File: config.mk
export PLATFORM = ihp-sg13g2
export DESIGN_NAME = udc_job_sequencer
export DESIGN_NICKNAME = d
export VERILOG_FILES = /design/src/rtl/udc_pkg.sv /design/src/rtl/udc_bus_cycle.sv /design/src/rtl/udc_job_sequencer.sv
export SDC_FILE = /design/constraint.sdc
export NUM_CORES = 1
export LEC_CHECK = 0
export ABC_AREA = 1
export BUFFER_PORTS_ARGS = -buffer_cell sg13g2_buf_4
export CELL_PAD_IN_SITES_DETAIL_PLACEMENT = 0
export CELL_PAD_IN_SITES_GLOBAL_PLACEMENT = 1
export CORE_ASPECT_RATIO = 1.2
export CORE_MARGIN = 22
export CORE_UTILIZATION = 46
export DETAILED_ROUTE_END_ITERATION = 10
export MAX_ROUTING_LAYER = Metal4
export PLACE_DENSITY_LB_ADDON = 0.1
export SLEW_MARGIN = 20
export SYNTH_ARGS = -nofsm -noshare
export SYNTH_HDL_FRONTEND = slang
export SYNTH_SLANG_ARGS = --single-unit
File: constraint.sdc
create_clock -name clk -period 3 [get_ports clk]
set_input_delay 0.3 -clock clk [delete_from_list [all_inputs] [get_ports clk]]
set_output_delay 0.3 -clock clk [all_outputs]
set_load 0.05 [all_outputs]
File: src/rtl/udc_pkg.sv
// udc_pkg: shared register addresses, status codes and FSM encoding for the counter job sequencer.
package udc_pkg;

    localparam logic [1:0] ADDR_PLR = 2'd0;
    localparam logic [1:0] ADDR_ULR = 2'd1;
    localparam logic [1:0] ADDR_LLR = 2'd2;
    localparam logic [1:0] ADDR_CCR = 2'd3;

    localparam logic [1:0] ST_OK      = 2'b00;
    localparam logic [1:0] ST_PARAM   = 2'b01;
    localparam logic [1:0] ST_TIMEOUT = 2'b10;
    localparam logic [1:0] ST_RBACK   = 2'b11;

    // WR and RD groups sit on 4-aligned codes so the low two bits are the register address.
    typedef enum logic [3:0] {
        S_IDLE   = 4'd0,
        S_PCHK   = 4'd1,
        S_CLR    = 4'd2,
        S_CHK    = 4'd3,
        S_WR_PLR = 4'd4,
        S_WR_ULR = 4'd5,
        S_WR_LLR = 4'd6,
        S_WR_CCR = 4'd7,
        S_RD_PLR = 4'd8,
        S_RD_ULR = 4'd9,
        S_RD_LLR = 4'd10,
        S_RD_CCR = 4'd11,
        S_START  = 4'd12,
        S_RUN    = 4'd13,
        S_FIN    = 4'd14
    } state_t;

endpackage

File: src/rtl/udc_bus_cycle.sv
// udc_bus_cycle: one 2-cycle counter bus access (strobe cycle, then recovery/sample cycle) while go is held.
module udc_bus_cycle (
    input  logic       clk,
    input  logic       reset,
    input  logic       go,
    input  logic       rw,
    input  logic [1:0] addr,
    input  logic [7:0] wdata,
    input  logic [7:0] din,
    output logic       ncs,
    output logic       nwr,
    output logic       nrd,
    output logic [1:0] a,
    output logic [7:0] dout,
    output logic       dout_oe,
    output logic [7:0] rdata,
    output logic       ack
);

    logic phase_q, phase_d;

    always_comb begin
        phase_d = go && !phase_q;
        ack     = go && phase_q;
        // Reads keep chip select low through the sample cycle; writes release it for recovery.
        ncs     = !(go && (!phase_q || rw));
        nwr     = !(go && !phase_q && !rw);
        nrd     = !(go && !phase_q && rw);
        dout_oe = go && !phase_q && !rw;
        dout    = dout_oe ? wdata : 8'h00;
        a       = go ? addr : 2'b00;
        rdata   = din;
    end

    always_ff @(posedge clk) begin
        if (reset) phase_q <= 1'b0;
        else       phase_q <= phase_d;
    end

endmodule

File: src/rtl/udc_job_sequencer.sv
// udc_job_sequencer: runs one clear/program/start/run job on the up/down counter bus and reports status.
// Optional register read-back verification is enabled by defining UDC_READBACK_VERIFY_EN.
module udc_job_sequencer
    import udc_pkg::*;
#(
    parameter int TIMEOUT_CYCLES = 4096,
    parameter int CNT_W          = 13
) (
    input  logic       clk,
    input  logic       reset,
    input  logic       req_valid,
    output logic       req_ready,
    input  logic [7:0] req_plr,
    input  logic [7:0] req_ulr,
    input  logic [7:0] req_llr,
    input  logic [7:0] req_ccr,
    output logic       busy,
    output logic       done,
    output logic [1:0] status,
    output logic       ncs,
    output logic       nwr,
    output logic       nrd,
    output logic       a1,
    output logic       a0,
    output logic [7:0] dout,
    output logic       dout_oe,
    input  logic [7:0] din,
    output logic       start_out,
    output logic       cnt_rst_n,
    input  logic       cnt_err,
    input  logic       cnt_ec
);

`ifdef UDC_READBACK_VERIFY_EN
    localparam bit RB_EN = 1'b1;
`else
    localparam bit RB_EN = 1'b0;
`endif

    state_t           state_q, state_d;
    logic [3:0][7:0]  job_q, job_d;
    logic [1:0]       status_q, status_d;
    logic [CNT_W-1:0] timer_q, timer_d;
    logic             bus_go, bus_rw, bus_ack, bus_ncs;
    logic [1:0]       bus_a;
    logic [7:0]       bus_rdata;

    udc_bus_cycle u_bus (
        .clk     (clk),
        .reset   (reset),
        .go      (bus_go),
        .rw      (bus_rw),
        .addr    (state_q[1:0]),
        .wdata   (job_q[state_q[1:0]]),
        .din     (din),
        .ncs     (bus_ncs),
        .nwr     (nwr),
        .nrd     (nrd),
        .a       (bus_a),
        .dout    (dout),
        .dout_oe (dout_oe),
        .rdata   (bus_rdata),
        .ack     (bus_ack)
    );

    always_comb begin
        state_d  = state_q;
        job_d    = job_q;
        status_d = status_q;
        timer_d  = '0;
        bus_go   = 1'b0;
        bus_rw   = 1'b0;
        case (state_q)
            S_IDLE: if (req_valid) begin
                state_d = S_PCHK;
                job_d   = {req_ccr, req_llr, req_ulr, req_plr};
            end
            S_PCHK: if (job_q[ADDR_PLR] < job_q[ADDR_LLR] || job_q[ADDR_PLR] > job_q[ADDR_ULR]) begin
                state_d  = S_FIN;
                status_d = ST_PARAM;
            end else state_d = S_CLR;
            S_CLR: state_d = S_WR_PLR;
            S_WR_PLR, S_WR_ULR, S_WR_LLR, S_WR_CCR: begin
                bus_go = 1'b1;
                if (bus_ack) state_d = state_q != S_WR_CCR ? state_t'(state_q + 4'd1) : RB_EN ? S_RD_PLR : S_CHK;
            end
            S_RD_PLR, S_RD_ULR, S_RD_LLR, S_RD_CCR: begin
                bus_go = 1'b1;
                bus_rw = 1'b1;
                if (bus_ack && bus_rdata != job_q[state_q[1:0]]) begin
                    state_d  = S_FIN;
                    status_d = ST_RBACK;
                end else if (bus_ack) state_d = state_q != S_RD_CCR ? state_t'(state_q + 4'd1) : S_CHK;
            end
            S_CHK: begin
                timer_d = timer_q + CNT_W'(1);
                if (timer_q[0]) begin
                    state_d  = cnt_err ? S_FIN : S_START;
                    status_d = cnt_err ? ST_PARAM : status_q;
                end
            end
            S_START: state_d = S_RUN;
            S_RUN: begin
                timer_d = timer_q + CNT_W'(1);
                if (cnt_ec) begin
                    state_d  = S_FIN;
                    status_d = ST_OK;
                end else if (timer_q == CNT_W'(TIMEOUT_CYCLES - 1)) begin
                    state_d  = S_FIN;
                    status_d = ST_TIMEOUT;
                end
            end
            S_FIN:   state_d = S_IDLE;
            default: state_d = S_IDLE;
        endcase
    end

    always_comb begin
        req_ready = state_q == S_IDLE && !reset;
        busy      = state_q != S_IDLE;
        done      = state_q == S_FIN;
        status    = status_q;
        ncs       = state_q inside {S_CLR, S_CHK, S_START, S_RUN} ? 1'b0 : bus_ncs;
        {a1, a0}  = bus_a;
        start_out = state_q == S_START;
        // A timed-out job also resets the counter during the completion cycle.
        cnt_rst_n = !(state_q == S_CLR || (state_q == S_FIN && status_q == ST_TIMEOUT));
    end

    always_ff @(posedge clk) begin
        if (reset) begin
            state_q  <= S_IDLE;
            job_q    <= '0;
            status_q <= ST_OK;
            timer_q  <= '0;
        end else begin
            state_q  <= state_d;
            job_q    <= job_d;
            status_q <= status_d;
            timer_q  <= timer_d;
        end
    end

endmodule

==> results.txt <==
# resized after CTS = 0
# Taps = 0
wire per inst = 20.5 um
CP Max Fanout = 8
clock sink total = 52
slowest stage cell, crit path = dfrbpq_1
CTS tree = done
critical path buffer and inverter count = 2
initial antenna violation count = 0
worst min path class = in -> reg
pin slew with the least headroom to its limit = 351 ps
most common cell in the netlist = nand2_1
Clk pin slew, worst setup/hold paths = 50 ps
power per cell area = 351 nW/um2
DRT Pass-1 Iters = 4
RSZ-0062 raised after global routing = false
Root Driver = buf_4
pins over their fanout limit = 0
Cell variety after synth = 25
Starting Density = 47.2%
Cell Area, Synth = 5890 um2
clock network power share = 10.4%
Slew Limit Fails = 0
vias in the first global route = 3230
crit path from = state_q[0]
DR vias = 3183
Net Sw Frac = 35.4%
vias per cell = 5.15
crit path DAT = 1960 ps
reg2reg start = state_q[0]
P&R area growth vs syn = 25.6%
first-pass GRT wire length = 20200 um
Seq/Total Area, Yosys = 43.2%
Logic pwr share = 38.6%
H-Tree Depth = 3
Max Clock Freq = 0.542 GHz
switching pwr = 0.000919 W
Post-CTS Setup Bufs = 0
Seq pwr share = 51.0%
core area = 12500 um2
Leak = 343 nW
proportion of layout cells with a drive suffix above 1 = 13.4%
diode count = 0
worst-case clock skew = 4.46 ps
hold wc startpoint = reset
DRT iter0 DRCs = 174
Synth area leader = dfrbpq_1
Max clock buf depth = 2
CTS buffer count = 9
slew margin rel. = 86.0%
internal power = 0.00168 W
count of standard-cell rows = 32
Final GP Congestion = 0.661
Syn. warnings = 1
maxcap violations = 0
syn avg cell area = 12.3 um2
final hold vios = 0
register area = 2550 um2
number of I/O pins = 66
Die Footprint = 24800 um2
Multi-input gate area = 2740 um2
Post-Route Utilization = 59.3%
status = completed
Final min period = 1840 ps
DRC = 0
WL final = 12700 um
cell family with most CP delay = simple AND/OR/NAND/NOR gates
Hold Buf Count CTS = 0
largest net degree at the start of global routing = 9
Routed Metal2 length = 7360 um
worst endpoint required time = 3120 ps
crit-path cells = buf_1, inv_1, nor2_1, nand2_1, nand2_1, nor2_1, xnor2_1, nand2_1, nor2_1, nand2_1, nand2_1, nand2_1, nand2_1, nor2_1, nand2_1, nand2b_1, nor2b_1
fillcell total = 750
worst-case vdd ir drop = 4.19 mV
total grt overflow = 0
Synth area leaders = dfrbpq_1 (43%), nand2_1 (13%), nor2_1 (8.6%)
Crit path top cell by count = nand2_1
Clk Latency, worst-skew pair = 230 ps
CP Launch Type = flip-flop
endpoints failing setup = 0
post-synthesis cell count = 480
Top FF cell, synth = dfrbpq_1
Worst setup EP type = flip-flop
antenna-violating nets left = 0
post-synth top area share = 43.2%
Die Ht = 168 um
IO Port Bufs = 65
Final nets = 661
routed length on Metal3 = 4880 um
critical path type = reg -> reg
setup TNS = 0 ps
die width = 147 um
Seq cells post-synth = 52
dpl hpwl = 10600 um
GRT Total Usage = 10.1%
Critical Path Max Stage Delay = 220 ps
Synth top cells by count = nand2_1 (102), inv_1 (86), nor2_1 (70)
period utilization = 61.5%
Metal4 Wirelength = 451 um
-- final timing paths --
path                              endpoint  slack, ps  depth (start not counted)
worst min-delay path            state_q[1]        210                          2
worst max register to register   status[0]       1160                         17
worst max-delay path             status[0]       1160                         17
worst min register to register  timer_q[0]        310                          1
-- cells in the final DEF, fill, tap and decap left out --
cell type  count
inv_1         90
nand2b_1       4
buf_1         24
nand3_1       18
nand2_1      102
o21ai_1       39
a21oi_2        1
nand2b_2       1
xor2_1         1
nand4_1        1
a22oi_1        9
nor3_1        21
a21oi_1       39
nand2_2        1
nor2b_1        6
buf_4         74
nor3_2         1
and3_1         1
xnor2_1        6
tiehi         52
nor2_2         2
nor2_1        70
dfrbpq_1      52
nor2b_2        3
-- power groups by stage --
| stage | Combinational (W) | Clock (W) | Sequential [W] |
|---|---|---|---|
| floorplan | 0.000722 | 0 | 0.00129 |
| global placement | 0.000991 | 0 | 0.00134 |
| detailed placement | 0.00100 | 0 | 0.00134 |
| CTS | 0.00101 | 0.000279 | 0.00133 |
| global route | 0.00113 | 0.000302 | 0.00134 |
| finish | 0.00100 | 0.000269 | 0.00133 |
-- kinds of logic (layout without fill, tap and decap cells) --
kind of cell	count (synthesis)	in the layout	synth area share, %
and+or+nand+nor	231	231	30.8
buffers and inverters	101	188	10.2
AOI/OAI and AO/OA	88	88	13.9
DFF	52	52	43.2
xor gates and xnor gates	7	7	1.72
other	1	52	0.123
-- worst register-to-register path, stage delays in order, from the launching register on --
cell      delay [ps]
dfrbpq_1         220
buf_1            180
inv_1            140
nor2_1           220
nand2_1           90
nand2_1           50
nor2_1            60
xnor2_1          130
nand2_1           50
nor2_1            30
nand2_1           50
nand2_1           70
nand2_1           40
nand2_1           50
nor2_1           110
nand2_1           90
nand2b_1          50
nor2b_1           90
-- area by class of cell --
type | instances | area share [%]
clock inverters | 4 | 0.294
flip-flops and latches | 52 | 34.4
inverters | 86 | 6.32
repair buffers | 89 | 15.1
tie cells | 52 | 5.10
multi-input cells | 326 | 37.0
clock buffers | 9 | 1.76
-- metrics by stage --
stage	total power [W]	std cells	worst slack [ps]	hold slack, ps	cell area (um2)
2_1_floorplan	0.00201	531	978	261	6270
3_3_place_gp	0.00233	605	1160	296	7250
3_5_place_dp	0.00234	605	1160	296	7250
4_1_cts	0.00261	618	1140	196	7400
5_1_grt	0.00277	618	988	193	7400
6_report	0.00260	618	1160	207	7400
-- state kept, by name, summed over array words and instances (netlist names) --
signal         flops
job_q             32
state_q            4
status             2
timer_q           13
u_bus.phase_q      1
-- layer usage --
metal | global-route usage, % | vias to the layer above | part of all wire [%]
Metal4 | 0 | 0 | 3.6
Metal3 | 9.91 | 78 | 38
Metal2 | 20.3 | 1342 | 58
Metal5 | - | - | 0
Metal1 | - | 1763 | -
No activity file was read; power rests on OpenSTA's default activity.
